<file path="config.mk">
export PLATFORM = ihp-sg13g2
export DESIGN_NAME = vga_pixel_unpacker_flat
export DESIGN_NICKNAME = d
export VERILOG_FILES = /design/src/rtl/vga_pixel_unpacker_if.sv /design/src/rtl/vga_pixel_unpacker.sv /design/src/flat_wrapper.sv
export SDC_FILE = /design/constraint.sdc
export NUM_CORES = 1
export LEC_CHECK = 0
export ABC_AREA = 1
export ABC_CLOCK_PERIOD_IN_PS = 3620
export BUFFER_PORTS_ARGS = -buffer_cell sg13g2_buf_2
export CAP_MARGIN = 20
export CORE_MARGIN = 20
export CORE_UTILIZATION = 65
export DETAILED_ROUTE_END_ITERATION = 8
export GPL_TIMING_DRIVEN = 0
export PLACE_DENSITY = 0.87
export SLEW_MARGIN = 20
export SYNTH_ARGS = -nofsm -noshare
export SYNTH_HDL_FRONTEND = slang
export SYNTH_SLANG_ARGS = --single-unit
</file>
<file path="constraint.sdc">
create_clock -name clk -period 3.62 [get_ports clk]
set_input_delay 0.543 -clock clk [delete_from_list [all_inputs] [get_ports clk]]
set_output_delay 0.543 -clock clk [all_outputs]
set_load 0.05 [all_outputs]
</file>
<file path="src/rtl/vga_pixel_unpacker_if.sv">
// Read-side bus of the VGA pixel unpacker: FIFO pop port on one side,
// pixel stream towards the colour processor / timing generator on the other.
interface vga_pixel_unpacker_if #(
  parameter int unsigned DWIDTH = 32
);
  logic [DWIDTH-1:0] fifo_q;
  logic              fifo_empty;
  logic              fifo_rreq;
  logic [23:0]       pix_data;
  logic              pix_clut;
  logic              pix_valid;
  logic              pix_ready;

  modport master (
    input  fifo_q, fifo_empty, pix_ready,
    output fifo_rreq, pix_data, pix_clut, pix_valid
  );

  modport slave (
    output fifo_q, fifo_empty, pix_ready,
    input  fifo_rreq, pix_data, pix_clut, pix_valid
  );
endinterface

</file>
<file path="src/rtl/vga_pixel_unpacker.sv">
// Pops 32-bit big-endian words from the line FIFO into an 8-byte queue and
// emits one 24-bit pixel per transfer in 8/16/24/32 bpp modes.
module vga_pixel_unpacker #(
  parameter int unsigned DWIDTH = 32
) (
  input  logic                  clk,
  input  logic                  rst,
  input  logic [1:0]            cmode,
  input  logic                  sof,
  vga_pixel_unpacker_if.master  bus
);

  typedef enum logic [1:0] {
    MODE_8BPP  = 2'b00,
    MODE_16BPP = 2'b01,
    MODE_24BPP = 2'b10,
    MODE_32BPP = 2'b11
  } mode_t;

  localparam logic [3:0] WORD_BYTES = 4'(DWIDTH / 8);

  mode_t       mode_q;
  logic [7:0]  q_r  [8];
  logic [7:0]  q_nx [8];
  logic [7:0]  wbyte [4];
  logic [3:0]  cnt_r;
  logic [3:0]  cnt_after;
  logic [3:0]  cnt_nx;
  logic [3:0]  bpp;
  logic        emit;
  logic        pop;
  logic [23:0] pix_nx;
  logic        clut_nx;
  logic [23:0] pix_data_r;
  logic        pix_clut_r;
  logic        pix_valid_r;

  always_comb begin
    bpp       = {2'b00, mode_q} + 4'd1;
    emit      = (cnt_r >= bpp) && (!pix_valid_r || bus.pix_ready);
    cnt_after = emit ? (cnt_r - bpp) : cnt_r;
    pop       = !bus.fifo_empty && (cnt_after <= 4'd4) && !rst && !sof;
    cnt_nx    = cnt_after + (pop ? WORD_BYTES : 4'd0);
  end

  assign bus.fifo_rreq = pop;

  always_comb begin
    for (int unsigned k = 0; k < 4; k++) begin
      wbyte[k] = bus.fifo_q[8*(3-k) +: 8];
    end
  end

  // Shift out the emitted bytes, then drop the popped word in right after
  // the surviving ones; both happen in the same cycle.
  always_comb begin
    logic [3:0] src;
    logic [3:0] rel;
    src = '0;
    rel = '0;
    for (int unsigned i = 0; i < 8; i++) begin
      src     = 4'(i) + (emit ? bpp : 4'd0);
      q_nx[i] = (src < 4'd8) ? q_r[src[2:0]] : 8'h00;
      rel     = 4'(i) - cnt_after;
      if (pop && (4'(i) >= cnt_after) && (rel < WORD_BYTES)) begin
        q_nx[i] = wbyte[rel[1:0]];
      end
    end
  end

  always_comb begin
    pix_nx  = '0;
    clut_nx = 1'b0;
    case (mode_q)
      MODE_8BPP: begin
        pix_nx  = {16'h0000, q_r[0]};
        clut_nx = 1'b1;
      end
      MODE_16BPP: pix_nx = {q_r[0][7:3], 3'b000, q_r[0][2:0], q_r[1][7:5], 2'b00,
                            q_r[1][4:0], 3'b000};
      MODE_24BPP: pix_nx = {q_r[0], q_r[1], q_r[2]};
      MODE_32BPP: pix_nx = {q_r[1], q_r[2], q_r[3]};
      default:    pix_nx = '0;
    endcase
  end

  always_ff @(posedge clk) begin
    if (rst) begin
      mode_q      <= mode_t'(cmode);
      cnt_r       <= '0;
      q_r         <= '{default: '0};
      pix_valid_r <= 1'b0;
      pix_data_r  <= '0;
      pix_clut_r  <= 1'b0;
    end else if (sof) begin
      mode_q      <= mode_t'(cmode);
      cnt_r       <= '0;
      pix_valid_r <= 1'b0;
    end else begin
      cnt_r <= cnt_nx;
      q_r   <= q_nx;
      if (emit) begin
        pix_valid_r <= 1'b1;
        pix_data_r  <= pix_nx;
        pix_clut_r  <= clut_nx;
      end else if (bus.pix_ready) begin
        pix_valid_r <= 1'b0;
      end
    end
  end

  assign bus.pix_data  = pix_data_r;
  assign bus.pix_clut  = pix_clut_r;
  assign bus.pix_valid = pix_valid_r;

endmodule

</file>
<file path="src/flat_wrapper.sv">
// flat-port wrapper written by rule: the top's interface ports become plain ports
module vga_pixel_unpacker_flat 
#(
  parameter int unsigned DWIDTH = 32
)
  (clk, rst, cmode, sof, bus_fifo_q, bus_fifo_empty, bus_pix_ready, bus_fifo_rreq, bus_pix_data, bus_pix_clut, bus_pix_valid);
  vga_pixel_unpacker_if #(.DWIDTH(DWIDTH)) bus_i ();
  input  logic clk;
  input  logic rst;
  input  logic [1:0] cmode;
  input  logic sof;
  input wire logic [$bits(bus_i.fifo_q)-1:0] bus_fifo_q;
  input wire logic [$bits(bus_i.fifo_empty)-1:0] bus_fifo_empty;
  input wire logic [$bits(bus_i.pix_ready)-1:0] bus_pix_ready;
  output wire logic [$bits(bus_i.fifo_rreq)-1:0] bus_fifo_rreq;
  output wire logic [$bits(bus_i.pix_data)-1:0] bus_pix_data;
  output wire logic [$bits(bus_i.pix_clut)-1:0] bus_pix_clut;
  output wire logic [$bits(bus_i.pix_valid)-1:0] bus_pix_valid;
  assign bus_i.fifo_q = bus_fifo_q;
  assign bus_i.fifo_empty = bus_fifo_empty;
  assign bus_i.pix_ready = bus_pix_ready;
  assign bus_fifo_rreq = bus_i.fifo_rreq;
  assign bus_pix_data = bus_i.pix_data;
  assign bus_pix_clut = bus_i.pix_clut;
  assign bus_pix_valid = bus_i.pix_valid;
  vga_pixel_unpacker #(.DWIDTH(DWIDTH)) u_core (.clk(clk), .rst(rst), .cmode(cmode), .sof(sof), .bus(bus_i));
endmodule
</file>
Word-level counts from Yosys, hierarchy flattened
Index checks and enable logic that the tools add are counted.
{"block": "totals", "register_bits": 96, "latchBits": 0, "ramBits": 0, "mem_bits_ro": 0, "input_bits": 39, "elab_cells": 196, "memories": 0}
{"block": "classes", "addsub": 18, "n_mul": 0, "n_div": 0, "magnitude_cmp": 42, "eq_ne": 3, "shift": 0, "n_mux": 73, "bitwise": 17, "n_reduce_logical": 30}
{"op": "8-bit 2-to-1 mux", "count": 48}
{"op": "8-bit binary-select mux with 3-bit select", "count": 8}
{"op": "8-bit binary-select mux with 2-bit select", "count": 8}
{"op": "24-bit one-hot mux with 4 select lines", "count": 1}
{"op": "4-bit greater-or-equal comparator, second input constant", "count": 8}
{"op": "4-bit by 3-bit < comparator with 1-bit output, second input constant", "count": 8}
{"op": "4-bit < comparator, second input constant", "count": 8}
{"op": "3-bit inverter with 4-bit output", "count": 8}
{"op": "3-bit greater-or-equal comparator, second input constant", "count": 8}
{"op": "2-bit inverter with 3-bit output", "count": 8}
{"op": "1-bit logical AND", "count": 20}
{"op": "3-bit by 4-bit adder with 4-bit output, first input constant", "count": 4}
{"op": "3-bit by 4-bit greater-or-equal comparator with 1-bit output, first input constant", "count": 4}
{"op": "3-bit by 4-bit subtractor with 4-bit output, first input constant", "count": 4}
{"op": "2-bit by 4-bit adder with 4-bit output, first input constant", "count": 2}
{"op": "1-bit by 4-bit greater-or-equal comparator with 1-bit output, first input constant", "count": 2}
{"op": "2-bit by 4-bit greater-or-equal comparator with 1-bit output, first input constant", "count": 2}
{"op": "4-bit 2-to-1 mux", "count": 2}
{"op": "1-bit by 4-bit subtractor with 4-bit output, first input constant", "count": 2}
{"op": "2-bit by 4-bit subtractor with 4-bit output, first input constant", "count": 2}
{"op": "1-bit by 4-bit adder with 4-bit output, first input constant", "count": 1}
{"op": "4-bit adder", "count": 1}
{"op": "2-bit == test, second input constant", "count": 2}
{"op": "4-bit greater-or-equal comparator", "count": 1}
{"op": "other kinds (14)", "count": 21}

Depth between registers and ports, before layout
Gate-level depths: netlist of run 1.
{"block": "depth", "word_depth": 11, "mapped_depth": 20}

Worst setup path after synthesis of run 1
Ideal clock, no wire load.
{"block": "synth_timing", "path_type": "register to output", "from": "register u_core.mode_q[1]", "to": "output bus_fifo_rreq", "arrival_ps": 1385, "setup_slack_ps": 1692, "path_stages_with_launch": 15, "path_buffers": 2, "cell_sequence": "dfrbpq_1 > buf_8 > xor2_1 > nor2_1 > a21oi_2 > nand2_2 > nand2_2 > nand2_2 > nand2_2 > nand2_1 > o21ai_1 > buf_4 > nor2_2 > nand2_2 > nand2_2"}
{"block": "synth_between", "elab_chain_len": 8, "elab_cells_between_ends": 9, "cone_classes": "add/sub (2); order compare (2); mux (1); reduce/logical (4)"}
{"element": "from (decl)", "line": "vga_pixel_unpacker.sv:22", "source": "mode_t mode_q;"}
{"element": "from (signal assigned)", "line": "vga_pixel_unpacker.sv:89", "source": "mode_q <= mode_t'(cmode);"}
{"element": "from (signal assigned)", "line": "vga_pixel_unpacker.sv:96", "source": "mode_q <= mode_t'(cmode);"}
{"element": "2-bit by 1-bit adder with 3-bit output (*)", "line": "vga_pixel_unpacker.sv:39", "source": "bpp = {2'b00, mode_q} + 4'd1;"}
{"element": "4-bit greater-or-equal comparator", "line": "vga_pixel_unpacker.sv:40", "source": "emit = (cnt_r >= bpp) && (!pix_valid_r || bus.pix_ready);"}
{"element": "1-bit logical AND", "line": "vga_pixel_unpacker.sv:40"}
{"element": "4-bit 2-to-1 mux (*)", "line": "vga_pixel_unpacker.sv:41", "source": "cnt_after = emit ? (cnt_r - bpp) : cnt_r;"}
{"element": "4-bit by 3-bit <= comparator with 1-bit output (*)", "line": "vga_pixel_unpacker.sv:42", "source": "pop = !bus.fifo_empty && (cnt_after <= 4'd4) && !rst && !sof;"}
{"element": "1-bit logical AND (*) (3 in series)", "line": "vga_pixel_unpacker.sv:42"}
{"element": "to (decl)", "line": "flat_wrapper.sv:15", "source": "output wire logic [$bits(bus_i.fifo_rreq)-1:0] bus_fifo_rreq;"}
Every way passes the cells marked *; elsewhere a longest branch is shown, timed or not.

Worst setup path after layout of run 1
Same ends and word-level chain as after synthesis.

==> results of run 1 <==
-- stage by stage --
| step | utilization | total power [mW] | setup slack (ns) | instances | hold WS [ns] |
|---|---|---|---|---|---|
| final | 0.786 | 3.71 | 0.667 | 1438 | 0.297 |
| after global routing | 0.786 | 3.86 | 0.460 | 1438 | 0.318 |
| after CTS | 0.786 | 3.69 | 0.663 | 1436 | 0.298 |
| after detailed placement | 0.750 | 2.70 | 0.952 | 1419 | 0.289 |
| after global placement | 0.725 | 2.64 | 1.43 | 1346 | 0.285 |
| after floorplan | - | 2.34 | 1.69 | 1283 | 0.271 |
-- cell usage after synthesis --
master	number
nor3_1	7
a221oi_1	8
nand3_1	81
buf_2	21
xor2_1	2
o21ai_1	119
nand2b_1	26
nor2_2	9
nand2_2	35
nor2_1	92
buf_1	39
nor2b_1	8
inv_2	3
nor2b_2	1
buf_4	14
a21oi_1	131
nand3b_1	1
xnor2_1	2
inv_1	59
nand2_1	386
inv_8	2
a22oi_1	29
a21oi_2	6
dfrbpq_1	96
buf_8	10
tiehi	1
-- per-layer routing --
metal / share of wire / wire, um / global-route usage / vias to the layer above
Metal4: 0.15 / 5730 / 0.0288 / 45
Metal2: 0.43 / 16800 / 0.378 / 4045
Metal5: 0.013 / 502 / 0.00226 / -
Metal1: - / - / - / 4367
Metal3: 0.41 / 16000 / 0.227 / 742
-- power breakdown --
part / switching, mW / internal [mW]
clock network: 0.320 / 0.662
logic: 0.730 / 0.343
registers: 0.0701 / 1.59
-- sequential cells by signal, indices dropped and copies added (netlist names) --
signal,cells
u_core.mode_q,2
u_core.bus.pix_valid,1
u_core.bus.pix_data,24
u_core.q_r,64
u_core.bus.pix_clut,1
u_core.cnt_r,4
-- cells by family (layout without fill, tap and decap cells) --
logic type,after synthesis,count (layout)
buffers and inverters,148,303
XOR/XNOR,4,4
AO/OA/AOI/OAI,293,293
flip-flops,96,96
AND/OR/NAND/NOR,646,646
other,1,96
-- path summary, 6_finish.rpt --
kind | start | end | slack [ns]
worst max-delay path | u_core.mode_q[1]$_DFFE_PP_ | bus_fifo_rreq | 0.67
worst min-delay path | u_core.q_r[42]$_SDFFE_PP0N_ | u_core.q_r[42]$_SDFFE_PP0N_ | 0.30
worst max register to register | u_core.mode_q[1]$_DFFE_PP_ | u_core.q_r[41]$_SDFFE_PP0N_ | 0.85
worst min register to register | u_core.q_r[42]$_SDFFE_PP0N_ | u_core.q_r[42]$_SDFFE_PP0N_ | 0.30
-- cell type report --
cell class	count	area, sq um	share of cell area
buffer	84	913	0.0554
clock buffer	17	749	0.0455
inverter	64	379	0.0230
multi-input combinational	943	7930	0.481
sequential	96	4700	0.285
tie	96	697	0.0423
timing repair buffer	138	1120	0.0677
-- tightest hold or removal path, delay by kind of cell (launching register included) --
family / cells / cell delay [ns]
flip-flops: 1 / 0.18
AND/OR/NAND/NOR: 2 / 0.08
==> flow_metrics.tcl, run 1 <==
set metrics [dict create \
    status "finished with violations" \
    violations "fanout limit" \
    overflow 0 \
    portBuffers 63 \
    antenna_found_initial 0 \
    wire_per_inst_um 27.1 \
    startpoint_type "flop" \
    h-tree-depth 4 \
    final_max_slew_viol_count 0 \
    grt_pass1_wl_um 59100 \
    yosysWarningCount 1 \
    coreArea_sq_mm 0.0210 \
    gp_congestion 0.547 \
    ir_worst_vdd_v 0.00434 \
    synth_cell_type_count 26 \
    stdcell_area_sq_mm 0.0165 \
    clock_skew_ns 0.0130 \
    drt_iter0_drc 976 \
    hold_buffers 0 \
    yosys.area_share.simple 0.365 \
    grt_max_degree 17 \
    synth_compound_area_frac 0.200 \
    routed_via_density 6.40 \
    tightest_slew_ns 0.331 \
    drive_gt1_frac 0.126 \
    num_antenna_cells 0 \
    syn_area_sq_mm 0.0139 \
    ys_top_cells_by_area "dfrbpq_1 34%, nand2_1 20%, a21oi_1 8.5%" \
    cts_tree "built" \
    path_cells "buf_8, xor2_1, nor2_1, a21oi_2, nand2_2, nand2_2, nand2_2, nand2_2, buf_8, buf_1, nor2_2, a21oi_2, nand2_2, buf_8, buf_1, nand2_2, buf_2" \
    cp-end-kind "primary output" \
    post-cts-setup-buffers 0 \
    drtAntennaViolNets 0 \
    fillerInstances 1001 \
    fmaxAchievable_mhz 339 \
    final_common_cell "nand2_1" \
    synth_mux_area_frac 0 \
    synth_top_cell_by_area "dfrbpq_1" \
    start_util 0.664 \
    synth_top_area_share 0.338 \
    place_area_sq_mm 0.0157 \
    chipHeight_um 186 \
    cts_resized 0 \
    relSlewSlack 0.868 \
    cp.required_ns 3.08 \
    leakage_nw 367 \
    crit_fanout 8 \
    dpl.hpwl_um 32100 \
    io_pins 66 \
    clk_pin_slew_worst_paths_ns 0.03 \
    hold_depth 2 \
    rsz0062_at_grt "false" \
    die_w_um 186 \
    ys_seq_area_frac 0.338 \
    fp-row-count 38 \
    worst-path-stages 17 \
    cts_buffer_depth 2 \
    synth_xor_xnor_area_share 0.00417 \
    tap_cells 0 \
    power_density_mw_per_mm2 225 \
    synth_seq_cells 96 \
    hold_path_class "flop to flop" \
    grt_pass1_vias 8520 \
    rr_worst_depth 22 \
    period_share 0.816 \
    hold_viol 0 \
    synth_comb_area_leader "simple AND/OR/NAND/NOR gates" \
    min_period_ns 2.95 \
    fanout_violations 1 \
    critPathMaxStageDelay_ns 0.30 \
    vias 9199 \
    root_buffer "buf_8" \
    setup_viol 0 \
    netlist_instances 1188 \
    crit_path_top_delay_cell "xor2_1" \
    path_class "flop to primary output" \
    tns_ns 0 \
    cpLargestDelayFamily "buffers and inverters" \
    mostFrequentLayoutCells "386 x nand2_1, 131 x a21oi_1, 119 x o21ai_1" \
    grt.total_usage 0.154 \
    cts_buffers 17 \
    crit_top_cell "nand2_2" \
    dieArea_sq_mm 0.0347 \
    clock-sinks 96 \
    routed_wl_um 39000 \
    drc 0 \
    first_pass_iters 5 \
    insertion_delay_ns 0.31 \
    cp_num_buf_inv 6 \
    avgSynthCellArea_sq_um 11.7 \
    syn2layout_area_growth_pct 18.3 \
    arrival_ns 2.41 \
    max_cap_violations 0 \
    finalNetCount 1479 \
]
(Power assumes the default switching activity.)
==> inputs of run 2 (changes only) <==
--- a/config.mk
+++ b/config.mk
@@ -5,15 +5,15 @@
 export SDC_FILE = /design/constraint.sdc
 export NUM_CORES = 1
 export LEC_CHECK = 0
-export ABC_AREA = 1
-export ABC_CLOCK_PERIOD_IN_PS = 3620
+export ABC_AREA = 0
+export ABC_CLOCK_PERIOD_IN_PS = 2500
 export BUFFER_PORTS_ARGS = -buffer_cell sg13g2_buf_2
 export CAP_MARGIN = 20
 export CORE_MARGIN = 20
-export CORE_UTILIZATION = 65
+export CORE_UTILIZATION = 56
 export DETAILED_ROUTE_END_ITERATION = 8
 export GPL_TIMING_DRIVEN = 0
-export PLACE_DENSITY = 0.87
+export PLACE_DENSITY = 0.79
 export SLEW_MARGIN = 20
 export SYNTH_ARGS = -nofsm -noshare
 export SYNTH_HDL_FRONTEND = slang
==> constraint.sdc (replaced) <==
create_clock -name clk -period 2.5 [get_ports clk]
set_input_delay 0.375 -clock clk [delete_from_list [all_inputs] [get_ports clk]]
set_output_delay 0.375 -clock clk [all_outputs]
set_load 0.05 [all_outputs]
==> run 2 against run 1 <==
Compared with the run above: the flow still finishes with violations (fanout limit); synthesized cell count fell by 12%; total power increased by 17%; flip-flop and latch count is the same; area after synthesis grew 5.9%; die area is 18% higher; first-iteration DRC count is 9.1% lower; setup slack got worse by 0.54 ns; global-route usage decreased by 1.6 points; clock power is 47% higher; wire length increased by 8.9%; critical path type is now flop to flop; critical endpoint is now u_core.bus.pix_data[7]$_SDFFE_PP0P_.
==> flow_metrics.tcl, run 2 <==
set metrics [dict create \
    status "finished with violations" \
    violations "fanout limit" \
    vias 9097 \
    io_pins 66 \
    hold_path_class "input pin to flop" \
    drtAntennaViolNets 0 \
    drive_gt1_frac 0.111 \
    fanout_violations 1 \
    synth_top_cell_by_area "dfrbpq_1" \
    cts_buffers 17 \
    fmaxAchievable_mhz 422 \
    root_buffer "buf_8" \
    overflow 0 \
    final_max_slew_viol_count 0 \
    grt_pass1_wl_um 63600 \
    h-tree-depth 4 \
    yosysMostFrequentCell "mux2_1" \
    clock_skew_ns 0.0146 \
    coreArea_sq_mm 0.0257 \
    synth_top_area_share 0.319 \
    tightest_slew_ns 0.434 \
    cts_buffer_depth 2 \
    startpoint_type "flop" \
    dieArea_sq_mm 0.0409 \
    setup_viol 0 \
    ys_seq_area_frac 0.319 \
    clk_pin_slew_worst_paths_ns 0.03 \
    place_area_sq_mm 0.0165 \
    tap_cells 0 \
    synth_seq_cells 96 \
    post-cts-setup-buffers 0 \
    grt_max_degree 17 \
    critPathLaunch "u_core.cnt_r[0]$_SDFF_PP0_" \
    grt.total_usage 0.138 \
    num_antenna_cells 0 \
    relSlewSlack 0.827 \
    synth_compound_area_frac 0.144 \
    chipHeight_um 202 \
    finalNetCount 1339 \
    die_w_um 202 \
    max_cap_violations 0 \
    top_register "u_core.q_r" \
    min_period_ns 2.37 \
    portBuffers 57 \
    hold_viol 0 \
    arrival_ns 2.54 \
    netlist_instances 1050 \
    synth_xor_xnor_area_share 0.00197 \
    synth_commonest_cells "114 x mux2_1, 100 x nand2_1, 96 x dfrbpq_1" \
    gp_congestion 0.550 \
    routed_via_density 7.01 \
    cp.required_ns 2.68 \
    postLayoutCoreUtil 0.674 \
    first_pass_iters 5 \
    grt_pass1_vias 8682 \
    rsz0062_at_grt "false" \
    path_class "flop to flop" \
    synth_mux_area_frac 0.161 \
    wire_per_inst_um 32.8 \
    antenna_found_initial 0 \
    cp-end-kind "flop" \
    clock-sinks 96 \
    insertion_delay_ns 0.31 \
    crit_fanout 8 \
    syn2layout_area_growth_pct 17.3 \
    routed-wl-metal3_um 18600 \
    ir_worst_vdd_v 0.00362 \
    start_util 0.574 \
    pre_cts_slack_ns -0.129 \
    cts_tree "built" \
    routed_wl_um 42500 \
    stdcell_area_sq_mm 0.0173 \
    yosys.area_share.simple 0.291 \
    ys.flop_type "dfrbpq_1" \
    reg2reg_from "u_core.cnt_r[0]$_SDFF_PP0_" \
    fp-row-count 42 \
    synth_cell_type_count 36 \
    drt-metal2-wl_um 18500 \
    fillerInstances 1323 \
    final_common_cell "buf_1" \
    synth_comb_area_leader "simple AND/OR/NAND/NOR gates" \
    syn_area_sq_mm 0.0147 \
    mostFrequentLayoutCells "130 x buf_1, 114 x mux2_1, 104 x buf_2" \
    dpl.hpwl_um 35100 \
    avgSynthCellArea_sq_um 14.0 \
    fin_ws_ns 0.131 \
    ys_top_cells_by_area "dfrbpq_1 32%, mux2_1 14%, o21ai_1 5.5%" \
    largest_reg_flops 64 \
    period_share 0.947 \
    yosysWarningCount 1 \
    power_density_mw_per_mm2 252 \
    leakage_nw 619 \
    wl_metal4_um 5310 \
    hold_start "cmode[1]" \
    p_total_mw 4.36 \
    drc 0 \
    drt_iter0_drc 887 \
]
run 2: cell count changes after synthesis, moves of 30 or more:
cell	before	now
a21oi_1	131	43
inv_1	59	25
mux2_1	0	114
nand2_1	386	100
nand2_2	35	1
nor3_1	7	57
o21ai_1	119	89
run 2: power by group:
| part | internal, mW | switching (mW) |
|---|---|---|
| combinational | 0.285 | 0.424 |
| clock | 0.958 | 0.479 |
| sequential | 2.16 | 0.0501 |
run 2: path summary, 6_finish.rpt:
check                                                             to  slack (ns)  depth (start not counted)
worst max-delay path             u_core.bus.pix_data[7]$_SDFFE_PP0P_        0.13                         17
worst min-delay path                      u_core.mode_q[1]$_DFFE_PP_        0.23                          3
worst max register to register   u_core.bus.pix_data[7]$_SDFFE_PP0P_        0.13                         17
worst min register to register  u_core.bus.pix_data[18]$_SDFFE_PP0P_        0.30                          2
run 2: cell type report:
cell class | count | area [sq um] | area share
Buffer | 112 | 1080 | 0.0623
Inverter | 26 | 143 | 0.00829
Clock buffer | 17 | 749 | 0.0433
Multi-Input combinational cell | 815 | 8820 | 0.510
Timing Repair Buffer | 136 | 1110 | 0.0642
Sequential cell | 96 | 4700 | 0.272
Tie cell | 96 | 697 | 0.0403
run 2: kinds of logic (layout without fill, tap and decap cells):
| family | after synthesis | count (layout) |
|---|---|---|
| multiplexers | 122 | 122 |
| XOR/XNOR | 2 | 2 |
| AO/OA/AOI/OAI | 202 | 202 |
| AND/OR/NAND/NOR | 489 | 489 |
| flip-flops | 96 | 96 |
| other | 1 | 96 |
| buffers and inverters | 138 | 291 |
run 2: timing repair:
item / 4_1_cts / 5_1_grt
pin swaps: 1 / 1
resized for setup: 5 / 6
hold buffers: 0 / 0
setup endpoints to repair: 15 / 36
cloned: 0 / 0
run 2: stage by stage:
stage	setup TNS, ns	cells	hold slack [ns]
3_3_place_gp	0	1202	0.287
3_5_place_dp	-1.31	1281	0.292
2_1_floorplan	0	1145	0.300
5_1_grt	0	1298	0.239
4_1_cts	0	1298	0.220
6_report	0	1298	0.234
run 2: routing by layer:
metal   global-route usage  vias to the layer above  share of wire
Metal5                   0                        -         0.0029
Metal4              0.0168                       15           0.12
Metal3               0.213                      694           0.44
Metal2               0.337                     4174           0.43
Metal1                   -                     4214              -
run 2: critical path, cell delays in order (launching register included):
cell and delay (ns):
dfrbpq_1 0.21, buf_16 0.09, buf_2 0.12, nand2b_1 0.07, buf_4 0.08, buf_2 0.11, a21oi_2 0.14, o21ai_1 0.10
buf_1 0.12, buf_2 0.13, buf_2 0.14, nor2_1 0.11, buf_2 0.13, buf_2 0.14, buf_2 0.12, buf_2 0.13
nand3_1 0.18, a21oi_1 0.11
==> inputs of run 3 (changes only) <==
--- a/config.mk
+++ b/config.mk
@@ -9,11 +9,13 @@
 export ABC_CLOCK_PERIOD_IN_PS = 2500
 export BUFFER_PORTS_ARGS = -buffer_cell sg13g2_buf_2
 export CAP_MARGIN = 20
+export CELL_PAD_IN_SITES_DETAIL_PLACEMENT = 1
+export CELL_PAD_IN_SITES_GLOBAL_PLACEMENT = 2
 export CORE_MARGIN = 20
-export CORE_UTILIZATION = 56
+export CORE_UTILIZATION = 36
 export DETAILED_ROUTE_END_ITERATION = 8
 export GPL_TIMING_DRIVEN = 0
-export PLACE_DENSITY = 0.79
+export PLACE_DENSITY_LB_ADDON = 0.1
 export SLEW_MARGIN = 20
 export SYNTH_ARGS = -nofsm -noshare
 export SYNTH_HDL_FRONTEND = slang
==> run 3 against run 2 <==
Compared with the run above: the flow still finishes with violations (fanout limit); sequential power about the same; critical path type unchanged; non-clock buffer count is 2 higher; die area up 44%; critical endpoint is now u_core.q_r[42]$_SDFFE_PP0N_; final cell count increased by 0.15%; flip-flop and latch count stayed put; via count shrank 2.6%; clock power about the same.
==> flow_metrics.tcl, run 3 (synthesis gave the netlist of run 2 again) <==
set metrics [dict create \
    overflow 0 \
    violations "fanout limit" \
    path_cells "buf_16, buf_2, nand2b_1, buf_4, buf_2, mux2_1, a221oi_1, buf_1, buf_2, buf_4, buf_2, buf_2, buf_2, buf_2, nand3_1, a21o_1, nand3_1" \
    crit_path_top_delay_cell "dfrbpq_1" \
    cp-end-kind "flop" \
    p_switching_mw 1.02 \
    syn2layout_area_growth_pct 17.6 \
    min_period_ns 2.36 \
    tns_ns 0 \
    path_class "flop to flop" \
    root_buffer "buf_8" \
    max_cap_violations 0 \
    tightest_slew_ns 0.427 \
    rsz0062_at_grt "false" \
    routed.top_layer "Metal4" \
    dpl.hpwl_um 43200 \
    mostFrequentLayoutCells "123 x buf_1, 114 x mux2_1, 111 x buf_2" \
    top_register "u_core.q_r" \
    startpoint_type "flop" \
    cts_tree "built" \
    tap_cells 0 \
    clock-sinks 96 \
    setup_viol 0 \
    portBuffers 57 \
    wl_metal4_um 2380 \
    finalNetCount 1341 \
    coreArea_sq_mm 0.0397 \
    antenna_found_initial 0 \
    final_max_slew_viol_count 0 \
    insertion_delay_ns 0.31 \
    drt-metal2-wl_um 26100 \
    grt.total_usage 0.117 \
    start_util 0.371 \
    chipHeight_um 242 \
    fp-row-count 52 \
    clock_skew_ns 0.0122 \
    relSlewSlack 0.830 \
    h-tree-depth 4 \
    period_share 0.945 \
    ir_worst_vdd_v 0.00683 \
    stdcell_area_sq_mm 0.0173 \
    cts_buffers 17 \
    hold_ws_ns 0.245 \
    p_sw_frac 0.231 \
    arrival_ns 2.55 \
    leakage_nw 1360 \
    cp.required_ns 2.68 \
    grt_pass1_wl_um 74500 \
    dp_cells 1281 \
    crit_fanout 8 \
    largest_reg_flops 64 \
    crit_top_cell "buf_2" \
    drc 0 \
    fmaxAchievable_mhz 423 \
    fin_cells 1300 \
    wire_per_inst_um 39.7 \
    drtAntennaViolNets 0 \
    pwr-share-clk 0.332 \
    grt_pass1_vias 9166 \
    gp_congestion 0.506 \
    vias 8865 \
    hold_path_class "input pin to flop" \
    drive_gt1_frac 0.118 \
    place_area_sq_mm 0.0165 \
    drt_iter0_drc 509 \
    first_pass_iters 5 \
    final_common_cell "buf_1" \
    cpLargestDelayFamily "buffers and inverters" \
    critPathMaxStageDelay_ns 0.20 \
    dieArea_sq_mm 0.0588 \
    grt_max_degree 17 \
    cts_buffer_depth 2 \
    internal-power_mw 3.41 \
    hold_viol 0 \
    routed_wl_um 51600 \
    die_w_um 242 \
    status "finished with violations" \
    seq_power_share 0.500 \
    p_total_mw 4.43 \
    p_comb_frac 0.168 \
    num_antenna_cells 0 \
    power_density_mw_per_mm2 256 \
    routed_via_density 6.82 \
    clk_pin_slew_worst_paths_ns 0.03 \
    cp_num_buf_inv 11 \
    routed-wl-metal3_um 23100 \
    fanout_violations 1 \
    io_pins 66 \
]
run 3: cell count changes in the layout (fill, tap and decap cells not counted):
cell | before | now
buf_1 | 130 | 123
buf_4 | 8 | 10
buf_2 | 104 | 111
run 3: per-stage QoR:
step,util,worst slack (ns)
floorplan,-,0.783
global placement,0.402,0.409
detailed placement,0.416,-0.237
CTS,0.435,0.0141
global route,0.437,0.0198
finish,0.437,0.138
run 3: per-layer routing:
metal,vias up,track usage
Metal1,4217,-
Metal2,4363,0.289
Metal3,285,0.186
Metal4,0,0.00595
Metal5,-,0
run 3: final timing paths:
| kind | from | endpoint | slack (ns) | depth (start not counted) |
|---|---|---|---|---|
| setup / recovery | u_core.cnt_r[0]$_SDFF_PP0_ | u_core.q_r[42]$_SDFFE_PP0N_ | 0.14 | 17 |
| hold / removal | cmode[1] | u_core.mode_q[1]$_DFFE_PP_ | 0.25 | 3 |
| setup reg to reg | u_core.cnt_r[0]$_SDFF_PP0_ | u_core.q_r[42]$_SDFFE_PP0N_ | 0.14 | 17 |
| hold reg to reg | u_core.bus.pix_data[8]$_SDFFE_PP0P_ | u_core.bus.pix_data[8]$_SDFFE_PP0P_ | 0.29 | 2 |
run 3: power groups by stage:
| stage | Clock (mW) | Sequential (mW) | Combinational (mW) |
|---|---|---|---|
| 2_1_floorplan | 0 | 2.23 | 0.450 |
| 3_3_place_gp | 0 | 2.23 | 0.673 |
| 6_report | 1.47 | 2.21 | 0.743 |
| 3_5_place_dp | 0 | 2.23 | 0.725 |
| 5_1_grt | 1.55 | 2.22 | 0.802 |
| 4_1_cts | 1.49 | 2.21 | 0.728 |
run 3: area by class of cell:
cell class | instances | area (sq um)
flip-flops and latches | 96 | 4700
tie cells | 96 | 697
repair buffers | 138 | 1150
plain buffers | 112 | 1080
inverters | 26 | 143
fillers | 2903 | 22400
multi-input cells | 815 | 8820
clock buffers | 17 | 749
run 3: timing repair:
item	in CTS	in global routing
pin swaps	0	2
hold buffers	0	0
gates resized for setup	9	13
setup buffers	0	2
endpoints found under the setup margin	39	47
run 3: worst register-to-register path, delay by kind of cell (launching register included):
kind / cells / stage delay, ns
muxes: 1 / 0.19
and+or+nand+nor: 3 / 0.23
DFF: 1 / 0.20
AOI/OAI and AO/OA: 2 / 0.28
buffers and inverters: 11 / 1.35
